## config.mk

```make
export PLATFORM = asap7
export DESIGN_NAME = rf_wb_arbiter
export DESIGN_NICKNAME = d
export VERILOG_FILES = /design/src/rtl/rf_wb_arbiter.sv
export SDC_FILE = /design/constraint.sdc
export NUM_CORES = 1
export LEC_CHECK = 0
export BUFFER_PORTS_ARGS = -buffer_cell BUFx2_ASAP7_75t_R
export CORE_MARGIN = 1.5
export CORE_UTILIZATION = 55
export CORNER = BC
export CTS_BUF_LIST = BUFx16f_ASAP7_75t_R
export CTS_CLUSTER_DIAMETER = 30
export DETAILED_ROUTE_END_ITERATION = 16
export HOLD_SLACK_MARGIN = 8.0
export PLACE_DENSITY_LB_ADDON = 0.1
export SLEW_MARGIN = 20
export SYNTH_ARGS = -nofsm -noshare
export SYNTH_HDL_FRONTEND = slang
export SYNTH_SLANG_ARGS = --single-unit
```

## constraint.sdc

```tcl
# times in ps, capacitances in fF
create_clock -name i_clk -period 300 [get_ports i_clk]
set_input_delay 45 -clock i_clk [delete_from_list [all_inputs] [get_ports i_clk]]
set_output_delay 45 -clock i_clk [all_outputs]
set_load 2 [all_outputs]
```

## src/rtl/rf_wb_arbiter.sv

```systemverilog
// Round-robin arbiter for the single register-file write port plus a per-register busy scoreboard.
// Accept-to-write latency is one cycle; a loser is held off by READY low until it wins.
module rf_wb_arbiter #(
    parameter int DW = 32,
    parameter int AW = 5
) (
    input  logic          i_clk,
    input  logic          i_rst_n,
    input  logic          i_req0_valid,
    input  logic [AW-1:0] i_req0_addr,
    input  logic [DW-1:0] i_req0_data,
    output logic          o_req0_ready,
    input  logic          i_req1_valid,
    input  logic [AW-1:0] i_req1_addr,
    input  logic [DW-1:0] i_req1_data,
    output logic          o_req1_ready,
    input  logic          i_issue_valid,
    input  logic [AW-1:0] i_issue_addr,
    output logic          o_issue_ready,
    input  logic [AW-1:0] i_rs1,
    input  logic [AW-1:0] i_rs2,
    output logic          o_rs1_busy,
    output logic          o_rs2_busy,
    output logic          o_rf_we,
    output logic [AW-1:0] o_rf_a3,
    output logic [DW-1:0] o_rf_wd3
);
    localparam int NREG = 2 ** AW;

    logic            r_last_gnt;
    logic [NREG-1:0] r_busy;
    logic            r_rf_we;
    logic [AW-1:0]   r_rf_a3;
    logic [DW-1:0]   r_rf_wd3;

    logic            w_gnt0;
    logic            w_gnt1;
    logic            w_xfer;
    logic [AW-1:0]   w_addr;
    logic [DW-1:0]   w_data;
    logic            w_issue_set;
    logic [NREG-1:0] w_busy_nxt;

    // r_last_gnt=1 means requester 1 won most recently, so requester 0 has priority on a tie
    assign w_gnt0 = i_req0_valid & (~i_req1_valid | r_last_gnt);
    assign w_gnt1 = i_req1_valid & (~i_req0_valid | ~r_last_gnt);
    assign w_xfer = w_gnt0 | w_gnt1;
    assign w_addr = w_gnt1 ? i_req1_addr : i_req0_addr;
    assign w_data = w_gnt1 ? i_req1_data : i_req0_data;

    assign o_req0_ready  = w_gnt0;
    assign o_req1_ready  = w_gnt1;
    assign o_issue_ready = (i_issue_addr == '0) | ~r_busy[i_issue_addr];
    assign w_issue_set   = i_issue_valid & o_issue_ready & (i_issue_addr != '0);
    assign o_rs1_busy    = r_busy[i_rs1];
    assign o_rs2_busy    = r_busy[i_rs2];
    assign o_rf_we       = r_rf_we;
    assign o_rf_a3       = r_rf_a3;
    assign o_rf_wd3      = r_rf_wd3;

    // Clear applied before set so a new producer issued on the landing edge stays tracked
    always_comb begin
        w_busy_nxt = r_busy;
        if (r_rf_we) begin
            w_busy_nxt[r_rf_a3] = 1'b0;
        end
        if (w_issue_set) begin
            w_busy_nxt[i_issue_addr] = 1'b1;
        end
        w_busy_nxt[0] = 1'b0;
    end

    always_ff @(posedge i_clk or negedge i_rst_n) begin
        if (!i_rst_n) begin
            r_last_gnt <= 1'b1;
            r_busy     <= '0;
            r_rf_we    <= 1'b0;
            r_rf_a3    <= '0;
            r_rf_wd3   <= '0;
        end else begin
            r_busy  <= w_busy_nxt;
            r_rf_we <= w_xfer & (w_addr != '0);
            if (w_xfer) begin
                r_last_gnt <= w_gnt1;
                r_rf_a3    <= w_addr;
                r_rf_wd3   <= w_data;
            end
        end
    end
endmodule

```

==> impl_metrics.csv, run 1 <==
group,metric,value,unit
pwr,irDropWorstVdd,6.95,mV
worst_setup_path,critPathLaunch,"i_issue_addr[0]",
final_layout,antenna_cells_inserted,0,
global_routing,overflow,0,
cts,worst_skew_pair.late_latency,39,ps
floorplanning,ioPinCount,137,
worst_setup_path,worstReg2RegStart,"r_busy[14]",
worst_setup_path,maximum_fanout_along_the_worst_path,13,
sta,timing_max_transition_violations_final,0,
final_layout,fraction_of_final_layout_cells_sized_beyond_drive_strength_1,0.299,
worst_setup_path,critPathRequiredTime,255,ps
global_routing,track_usage,0.104,
final_layout,final_common_cell,"BUFx2_ASAP7_75t_R",
final_layout,layout.cells.non_filler,851,
final_layout,fin_util,0.694,
detailed_routing,drtAntennaViolNets,0,
floorplanning,initial_utilization,0.566,
placement,numPortBuffers,136,
sta,max-slew-margin-rel,0.651,
run_status,run_status,"finished, final reports clean",
cts,clock_sinks,70,
sta,period_needed,269,ps
pwr,power,1.45,mW
cts,clock_buffers_created_by_tritoncts,9,
logic_synthesis,synthesis.instances,583,
worst_setup_path,critPathKind,"input port to output port",
sta,min_period_over_period,0.896,
hold_path,min_delay_path_class,"input port to flip-flop",
sta,final-setup-viol-count,0,
cts,cts_setup_buffers,0,
global_routing,grt_pass1_wl,2810,um
cts,cts_buffer_depth,2,
detailed_routing,wl,1810,um
final_layout,layout-area-overhead-vs-synth,22.7,%
placement,numPlacedInstances,835,
run,maxcap_viol_count,0,
cts,cts-htree-levels,3,
cts,tritoncts,"done",
logic_synthesis,yosys_reg_bits,70,
floorplanning,die_area,206,um2
cts,post_cts_resized,0,
hold_path,worstHoldStart,"i_req0_valid",
placement,place.gp.congestion,0.595,
worst_setup_path,crit_arrival,224,ps
logic_synthesis,yosys.area.top_type,"DFFASRHQNx1_ASAP7_75t_R",
logic_synthesis,synth_largest_type_area_fraction,0.374,
floorplanning,dieHeight,14.4,um
cts,clk_root_buffer_cell,"BUFx16f_ASAP7_75t_R",
cts,clk_pin_slew_worst_paths,9,ps
sta,worst-slew-pin-transition,112,ps
sta,totalNegativeSetupSlack,0,ps
floorplanning,die_w,14.4,um
detailed_routing,drc_errors,0,
placement,detailedPlacementHpwl,1360,um
logic_synthesis,synth.lib_cells_used.distinct,21,
logic_synthesis,yosys-top-cells-area,"DFFASRHQNx1_ASAP7_75t_R 37%, AO21x1_ASAP7_75t_R 11%, AO32x1_ASAP7_75t_R 10%, NAND2x1_ASAP7_75t_R 7.0%, OA211x2_ASAP7_75t_R 6.7%",
pwr,power_density,16700,mW/mm2
detailed_routing,post_drt_via_cell_ratio,7.41,
logic_synthesis,yosysSeqAreaShare,0.374,
worst_setup_path,cp-start-kind,"input port",
detailed_routing,routed-via-count,6310,
logic_synthesis,avgSynthCellArea,0.122,um2
pwr,power.leakage,42.8,nW
logic_synthesis,syn-cell-area,71.0,um2
detailed_routing,firstDrtPassIters,4,
floorplanning,rows,41,
logic_synthesis,yosys_warns,1,
sta,report.final.hold_viol_count,0,
sta,rsz0062_at_grt,"no",
detailed_routing,detail_route.iter0.violations,185,
global_routing,largest_net_degree_at_the_start_of_global_routing,64,
sta,max_freq,3720,MHz
worst_setup_path,cp-end-kind,"output port",
cts,cts_hold_buffers,0,
sta,finalClockSkew,4.94,ps
global_routing,vias_in_the_first_global_route,5646,
floorplanning,core_area,126,um2
detailed_routing,wl_per_cell,2.13,um
final_layout,fin_nets,858,
final_layout,mostFrequentLayoutCells,"136 x BUFx2_ASAP7_75t_R, 91 x AO21x1_ASAP7_75t_R, 84 x INVx1_ASAP7_75t_R, 70 x DFFASRHQNx1_ASAP7_75t_R, 70 x TIEHIx1_ASAP7_75t_R",
[cell usage after synthesis, drive strengths merged]
cell type,instances
AND2,9
AND3,30
AO21,91
AO32,65
AOI21,4
AOI221,1
BUF,43
DFFASRHQN,70
INV,83
NAND2,57
NOR2,42
OA21,10
OA211,41
OAI21,1
OR2,8
OR3,20
OR4,7
TIEHI,1
[routing by layer]
metal / vias up / GRT usage / wire length [um]
M4: 78 / 0.0506 / 268
M2: 3324 / 0.219 / 583
M7: - / 0 / 0
M5: 0 / 0.0385 / 96
M3: 541 / 0.202 / 862
M6: 0 / 0 / 0
M1: 2367 / - / -
[sequential cells by signal (all words and copies together), names as in the netlist]
name,flops
o_rf_a3,5
r_last_gnt,1
o_rf_wd3,32
o_rf_we,1
r_busy,31
[area by class of cell]
cell class	count	area (um2)
Tap cell	82	2.39
Multi-Input combinational cell	386	37.4
Timing Repair Buffer	144	10.7
Clock buffer	9	2.89
Tie cell	70	3.06
Sequential cell	70	26.5
Inverter	83	3.63
Clock inverter	7	0.481
Fill cell	741	38.4
[final timing paths]
kind                                 endpoint  slack (ps)  cells past startpoint
max in group asynchronous         o_rf_wd3[6]         199                      2
worst max register to register     r_busy[23]          78                      7
worst max-delay path            o_issue_ready          31                      8
min in group asynchronous        o_rf_wd3[24]          23                      1
worst min register to register     r_last_gnt          52                      2
worst min-delay path               r_last_gnt          16                      2
[report_power, final]
| part | internal, mW | switching [mW] | total [mW] | leakage [nW] |
|---|---|---|---|---|
| combinational | 0.245 | 0.252 | 0.497 | 31.5 |
| sequential | 0.419 | 0.0903 | 0.509 | 8.07 |
| clock | 0.281 | 0.167 | 0.448 | 3.25 |
[critical path, stage by stage]
cell	delay, ps
BUFx2_ASAP7_75t_R	21
INVx1_ASAP7_75t_R	27
OA211x2_ASAP7_75t_R	38
OA21x2_ASAP7_75t_R	17
OR4x1_ASAP7_75t_R	28
AOI221x1_ASAP7_75t_R	15
AND2x2_ASAP7_75t_R	16
BUFx2_ASAP7_75t_R	15
[per-stage QoR]
step	cell area (um2)	hold WS, ps	setup slack, ps
after floorplan	74.1	19.2	52.5
after global placement	83.8	49.9	35.5
after detailed placement	83.8	51.1	33.2
after CTS	87.1	16.8	32.8
after global routing	87.1	16.0	26.9
final	87.1	16.1	31.1
[cells by family (layout without fill, tap and decap cells)]
family / Yosys count / in the layout / synth area share
other cells: 1 / 70 / 0.000616
flops: 70 / 70 / 0.374
buf+inv: 126 / 243 / 0.0991
simple gates: 173 / 173 / 0.214
compound gates: 213 / 213 / 0.312
Power figures use the tool's default switching activity.
==> inputs of run 2 (changes only) <==
--- a/config.mk
+++ b/config.mk
@@ -6,6 +6,7 @@
 export NUM_CORES = 1
 export LEC_CHECK = 0
 export BUFFER_PORTS_ARGS = -buffer_cell BUFx2_ASAP7_75t_R
+export CORE_ASPECT_RATIO = 1.75
 export CORE_MARGIN = 1.5
 export CORE_UTILIZATION = 55
 export CORNER = BC
==> run 2 against run 1 <==
Effect of this change: non-clock buffer count up 2; clock power fell by 2%; setup slack improved by 2.7 ps; register-to-register slack got worse by 6 ps; die area up 1.3%; sequential share of layout area decreased by 0.28 points; design area increased by 0.92%.
==> impl_metrics.csv, run 2 (synthesis gave the netlist of run 1 again) <==
group,metric,value,unit
run_status,run_status,"finished, final reports clean",
detailed_routing,wl_per_cell,2.17,um
final_layout,fin_nets,860,
sta,rsz0062_at_grt,"no",
final_layout,layout-area-overhead-vs-synth,23.8,%
detailed_routing,drc_errors,0,
final_layout,fraction_of_final_layout_cells_sized_beyond_drive_strength_1,0.300,
worst_setup_path,cpPeakStageDelay,55,ps
sta,max-slew-margin-rel,0.530,
global_routing,overflow,0,
worst_setup_path,cp-end-kind,"output port",
sta,totalNegativeSetupSlack,0,ps
cts,clk_root_buffer_cell,"BUFx16f_ASAP7_75t_R",
detailed_routing,post_drt_via_cell_ratio,7.27,
pwr,power.leakage,42.7,nW
worst_setup_path,worstRegToRegCells,7,
pwr,irDropWorstVdd,5.97,mV
detailed_routing,detailroute.wirelength.m4,204,um
cts,post_cts_resized,0,
detailed_routing,detail_route.iter0.violations,195,
global_routing,vias_in_the_first_global_route,5876,
sta,max_freq,3760,MHz
sta,period_needed,266,ps
hold_path,min_delay_path_class,"input port to flip-flop",
cts,worst_skew_pair.late_latency,37,ps
detailed_routing,drtAntennaViolNets,0,
pwr,power_density,16400,mW/mm2
final_layout,mostFrequentLayoutCells,"136 x BUFx2_ASAP7_75t_R, 91 x AO21x1_ASAP7_75t_R, 85 x INVx1_ASAP7_75t_R, 70 x DFFASRHQNx1_ASAP7_75t_R, 70 x TIEHIx1_ASAP7_75t_R",
placement,numPortBuffers,136,
worst_setup_path,critPathKind,"flip-flop to output port",
worst_setup_path,maximum_fanout_along_the_worst_path,4,
worst_setup_path,cp-start-kind,"flip-flop",
worst_setup_path,critPathLaunch,"r_busy[15]",
global_routing,grt_pass1_wl,2890,um
run,maxcap_viol_count,0,
floorplanning,die_area,209,um2
detailed_routing,wirelength_m2,528,um
sta,post-route-worst-setup-slack,33.8,ps
sta,worst-slew-pin-transition,150,ps
cts,cts_setup_buffers,0,
placement,place.gp.congestion,0.610,
global_routing,largest_net_degree_at_the_start_of_global_routing,67,
detailed_routing,routed-via-count,6403,
floorplanning,core_area,127,um2
cts,clock_buffers_created_by_tritoncts,9,
worst_setup_path,worstReg2RegStart,"r_busy[15]",
detailed_routing,wl,1910,um
final_layout,largest_reg_flops,32,
cts,clock_sinks,70,
placement,preCtsSetupSlack,41.0,ps
floorplanning,die_w,11.6,um
detailed_routing,firstDrtPassIters,4,
global_routing,track_usage,0.107,
sta,timing_max_transition_violations_final,0,
worst_setup_path,r2r-end,"r_busy[14]",
cts,clk_pin_slew_worst_paths,9,ps
cts,tritoncts,"done",
sta,min_period_over_period,0.887,
final_layout,final_area,87.9,um2
floorplanning,initial_utilization,0.561,
floorplanning,dieHeight,18.0,um
final_layout,final_common_cell,"BUFx2_ASAP7_75t_R",
sta,final-setup-viol-count,0,
placement,detailedPlacementHpwl,1500,um
worst_setup_path,critPathRequiredTime,255,ps
floorplanning,rows,55,
placement,placed_cell_area,84.6,um2
cts,cts_buffer_depth,2,
sta,finalClockSkew,2.99,ps
worst_setup_path,regToRegSetupSlack,72,ps
cts,cts_hold_buffers,0,
worst_setup_path,timing.critical_path.slowest_stage_cell,"DFFASRHQNx1_ASAP7_75t_R",
sta,report.final.hold_viol_count,0,
worst_setup_path,crit_arrival,221,ps
final_layout,antenna_cells_inserted,0,
cts,cts-htree-levels,3,
worst_setup_path,timing.critical_path.to,"o_issue_ready",
worst_setup_path,timing.critical_path.cells,"NAND2x1 > OA211x2 > OA21x2 > OR4x1 > AOI221x1 > AND2x2 > BUFx2",
detailed_routing,m3_length,1030,um
floorplanning,ioPinCount,137,
run 2: cell types whose count changed in the layout (fill, tap and decap cells not counted), sizes merged:
cell	delta
BUF	+2
run 2: worst min-delay path by stage:
stage | end | startpoint | depth (start not counted)
2_1_floorplan | r_last_gnt | i_rst_n | 0
3_3_place_gp | r_last_gnt | r_last_gnt | 2
3_5_place_dp | r_busy[21] | r_busy[21] | 2
4_1_cts | r_last_gnt | i_req0_valid | 2
5_1_grt | r_last_gnt | i_req0_valid | 2
6_report | r_last_gnt | i_req0_valid | 2
run 2: report_power, final:
part	switching (mW)	total, mW	leakage [nW]	internal, mW
sequential	0.0864	0.506	8.07	0.419
combinational	0.252	0.497	31.5	0.246
clock	0.158	0.437	3.16	0.279
total	0.496	1.44	42.7	0.944
run 2: worst max-delay path, delay by kind of cell, from the launching register on:
family / cells / cell delay [ps]
AOI/OAI and AO/OA: 3 / 60
DFF: 1 / 55
and+or+nand+nor: 3 / 52
buffers and inverters: 1 / 15
run 2: area by class of cell:
type,count,area [um2]
inverter,83,3.63
clock buffer,9,2.89
tie,70,3.06
timing repair buffer,146,10.8
clock inverter,7,0.408
sequential,70,26.5
multi-input combinational,386,37.4
tap,110,3.21
fill,734,38.8
run 2: through the flow:
stage | power (mW) | hold WS (ps) | util | std cells
6_report | 1.44 | 18.0 | 0.694 | 881
5_1_grt | 1.48 | 17.7 | 0.694 | 881
4_1_cts | 1.44 | 18.0 | 0.694 | 881
3_5_place_dp | 1.00 | 50.7 | 0.668 | 865
3_3_place_gp | 0.993 | 50.0 | 0.668 | 865
2_1_floorplan | 0.886 | 19.2 | - | 652
run 2: layer usage:
layer | part of all wire | GRT usage
M5 | 0.075 | 0.0525
M6 | 0 | 0
M7 | 0 | 0
M4 | 0.11 | 0.0425
M2 | 0.28 | 0.181
M3 | 0.54 | 0.245
==> inputs of run 3 (changes only) <==
--- a/config.mk
+++ b/config.mk
@@ -5,6 +5,7 @@
 export SDC_FILE = /design/constraint.sdc
 export NUM_CORES = 1
 export LEC_CHECK = 0
+export ABC_AREA = 1
 export BUFFER_PORTS_ARGS = -buffer_cell BUFx2_ASAP7_75t_R
 export CORE_ASPECT_RATIO = 1.75
 export CORE_MARGIN = 1.5
==> run 3 against run 2 <==
Effect of this change: synthesized cell count increased by 1.0%; critical path depth grew 2; sequential share of layout area down 0.81 points; setup slack better by 9.8 ps; maximum frequency up 3.8%; sequential cell count stayed put; core utilization shrank 0.67 points; critical path type is now input port to output port; critical endpoint unchanged; largest cell class unchanged; highest routed layer unchanged.
==> impl_metrics.csv, run 3 <==
group,metric,value,unit
run,maxcap_viol_count,0,
detailed_routing,drtAntennaViolNets,0,
logic_synthesis,synth_largest_type_area_fraction,0.363,
global_routing,grt_pass1_wl,3050,um
detailed_routing,firstDrtPassIters,4,
cts,clk_root_buffer_cell,"BUFx16f_ASAP7_75t_R",
cts,cts_setup_buffers,0,
sta,totalNegativeSetupSlack,0,ps
detailed_routing,drc_errors,0,
final_layout,fraction_of_final_layout_cells_sized_beyond_drive_strength_1,0.243,
floorplanning,die_area,214,um2
placement,numPortBuffers,136,
placement,preCtsSetupSlack,32.3,ps
cts,cts_hold_buffers,0,
detailed_routing,routed-via-count,6355,
sta,max-slew-margin-rel,0.504,
logic_synthesis,yosys-top-cells-area,"DFFASRHQNx1_ASAP7_75t_R 36%, AO21x1_ASAP7_75t_R 16%, OAI21x1_ASAP7_75t_R 9.3%, NAND2x1_ASAP7_75t_R 8.1%, AOI21x1_ASAP7_75t_R 7.8%",
pwr,power_density,18200,mW/mm2
sta,min_period_over_period,0.855,
logic_synthesis,yosys_warns,1,
global_routing,vias_in_the_first_global_route,6068,
detailed_routing,post_drt_via_cell_ratio,7.10,
sta,final-setup-viol-count,0,
final_layout,fin_nets,872,
sta,final.hold.worst_slack,20.9,ps
logic_synthesis,synth.lib_cells_used.distinct,22,
sta,period_needed,256,ps
worst_setup_path,crit_arrival,211,ps
cts,cts-htree-levels,3,
final_layout,antenna_cells_inserted,0,
logic_synthesis,avgSynthCellArea,0.124,um2
logic_synthesis,yosysMostFrequentCell,"AO21x1_ASAP7_75t_R",
logic_synthesis,synthArstFlopShare,1.00,
pwr,irDropWorstVdd,6.05,mV
pwr,power.leakage,41.1,nW
cts,clock_buffers_created_by_tritoncts,9,
cts,clk_pin_slew_worst_paths,10,ps
floorplanning,initial_utilization,0.556,
floorplanning,ioPinCount,137,
cts,clock_sinks,70,
cts,worst_skew_pair.late_latency,37,ps
floorplanning,dieHeight,18.2,um
worst_setup_path,regToRegSetupSlack,65,ps
worst_setup_path,cp-end-kind,"output port",
logic_synthesis,synth.cells.most_frequent,"136 x AO21x1_ASAP7_75t_R, 79 x INVx1_ASAP7_75t_R, 70 x DFFASRHQNx1_ASAP7_75t_R, 68 x NAND2x1_ASAP7_75t_R, 58 x OAI21x1_ASAP7_75t_R",
final_layout,largest_reg_flops,32,
detailed_routing,detail_route.iter0.violations,108,
worst_setup_path,cp-start-kind,"input port",
logic_synthesis,synthesis.instances,589,
logic_synthesis,yosys_reg_bits,70,
sta,worst-slew-pin-transition,159,ps
hold_path,min_delay_path_class,"input port to async pin",
worst_setup_path,critPathRequiredTime,255,ps
worst_setup_path,maximum_fanout_along_the_worst_path,15,
sta,report.final.hold_viol_count,0,
detailed_routing,wl_per_cell,2.19,um
global_routing,largest_net_degree_at_the_start_of_global_routing,39,
cts,tritoncts,"done",
sta,post-route-worst-setup-slack,43.6,ps
sta,finalClockSkew,3.16,ps
logic_synthesis,yosysSeqAreaShare,0.363,
sta,timing_max_transition_violations_final,0,
sta,max_freq,3900,MHz
worst_setup_path,worstReg2RegStart,"r_busy[30]",
logic_synthesis,yosys.area.top_type,"DFFASRHQNx1_ASAP7_75t_R",
cts,post_cts_resized,0,
worst_setup_path,critPathKind,"input port to output port",
sta,rsz0062_at_grt,"no",
floorplanning,die_w,11.7,um
worst_setup_path,worstRegToRegCells,7,
worst_setup_path,r2r-end,"r_busy[21]",
final_layout,layout-area-overhead-vs-synth,23.7,%
global_routing,overflow,0,
placement,place.gp.congestion,0.591,
logic_synthesis,syn-cell-area,73.0,um2
logic_synthesis,most_used_dff_post_synth,"DFFASRHQNx1_ASAP7_75t_R",
final_layout,mostFrequentLayoutCells,"136 x AO21x1_ASAP7_75t_R, 136 x BUFx2_ASAP7_75t_R, 81 x INVx1_ASAP7_75t_R, 70 x DFFASRHQNx1_ASAP7_75t_R, 70 x TIEHIx1_ASAP7_75t_R",
floorplanning,core_area,131,um2
run_status,run_status,"finished, final reports clean",
global_routing,track_usage,0.110,
detailed_routing,wl,1960,um
placement,detailedPlacementHpwl,1550,um
cts,cts_buffer_depth,2,
floorplanning,rows,56,
==> run 3: cell count changes after synthesis, sizes merged, moves of 7 or more <==
cell,change
NAND2,+11
AO21,+45
OAI21,+57
AO32,-33
OA211,-41
NOR2,-28
BUF,-7
AOI21,+45
OR3,-20
AND3,-11
OR4,-7
==> run 3: worst max-delay path by stage <==
stage,start,end,slack [ps]
finish,i_issue_addr[0],o_issue_ready,44
floorplan,i_rs1[0],o_rs1_busy,80
global route,i_issue_addr[0],o_issue_ready,39
CTS,i_issue_addr[0],o_issue_ready,45
detailed placement,i_issue_addr[0],r_busy[26],32
global placement,i_issue_addr[0],r_busy[17],39
==> run 3: cells by family (layout without fill, tap and decap cells) <==
group           Yosys count  after routing  synth area share
compound gates          284            284             0.397
buf+inv                 118            243            0.0922
flops                    70             70             0.363
other cells               1             70          0.000599
simple gates            116            116             0.147
==> run 3: cell type report <==
| type | instances | area (um2) |
|---|---|---|
| clock buffer | 9 | 2.89 |
| multi-input combinational | 400 | 39.7 |
| fill | 783 | 41.1 |
| tap | 112 | 3.27 |
| tie | 70 | 3.06 |
| clock inverter | 7 | 0.423 |
| sequential | 70 | 26.5 |
| timing repair buffer | 145 | 10.8 |
| inverter | 82 | 3.63 |
==> run 3: through the flow <==
stage	std cells	cell area, um2	power, mW	util
2_1_floorplan	658	76.1	1.07	-
3_3_place_gp	879	87.0	1.19	0.662
3_5_place_dp	879	87.0	1.20	0.662
4_1_cts	895	90.4	1.64	0.687
5_1_grt	895	90.4	1.68	0.687
6_report	895	90.4	1.64	0.687
==> run 3: power by group <==
group          internal, mW  total, mW  switching, mW
Combinational         0.273      0.619          0.346
Clock                 0.280      0.440          0.160
Sequential            0.468      0.583          0.115
Total                  1.02       1.64          0.621
==> run 3: layer usage <==
metal / track usage / vias up / routed length, um
M7: 0 / - / 0
M6: 0 / 0 / 0
M5: 0.0506 / 0 / 134
M4: 0.0420 / 97 / 204
M3: 0.247 / 494 / 1080
M2: 0.193 / 3436 / 546
M1: - / 2328 / -
==> run 3: critical path, cell delays in order <==
cell	delay [ps]
BUFx2_ASAP7_75t_R	28
BUFx6f_ASAP7_75t_R	26
OR2x4_ASAP7_75t_R	25
AOI21x1_ASAP7_75t_R	10
OAI21x1_ASAP7_75t_R	10
NAND2x1_ASAP7_75t_R	13
NOR2x1_ASAP7_75t_R	16
AND2x2_ASAP7_75t_R	20
BUFx2_ASAP7_75t_R	15
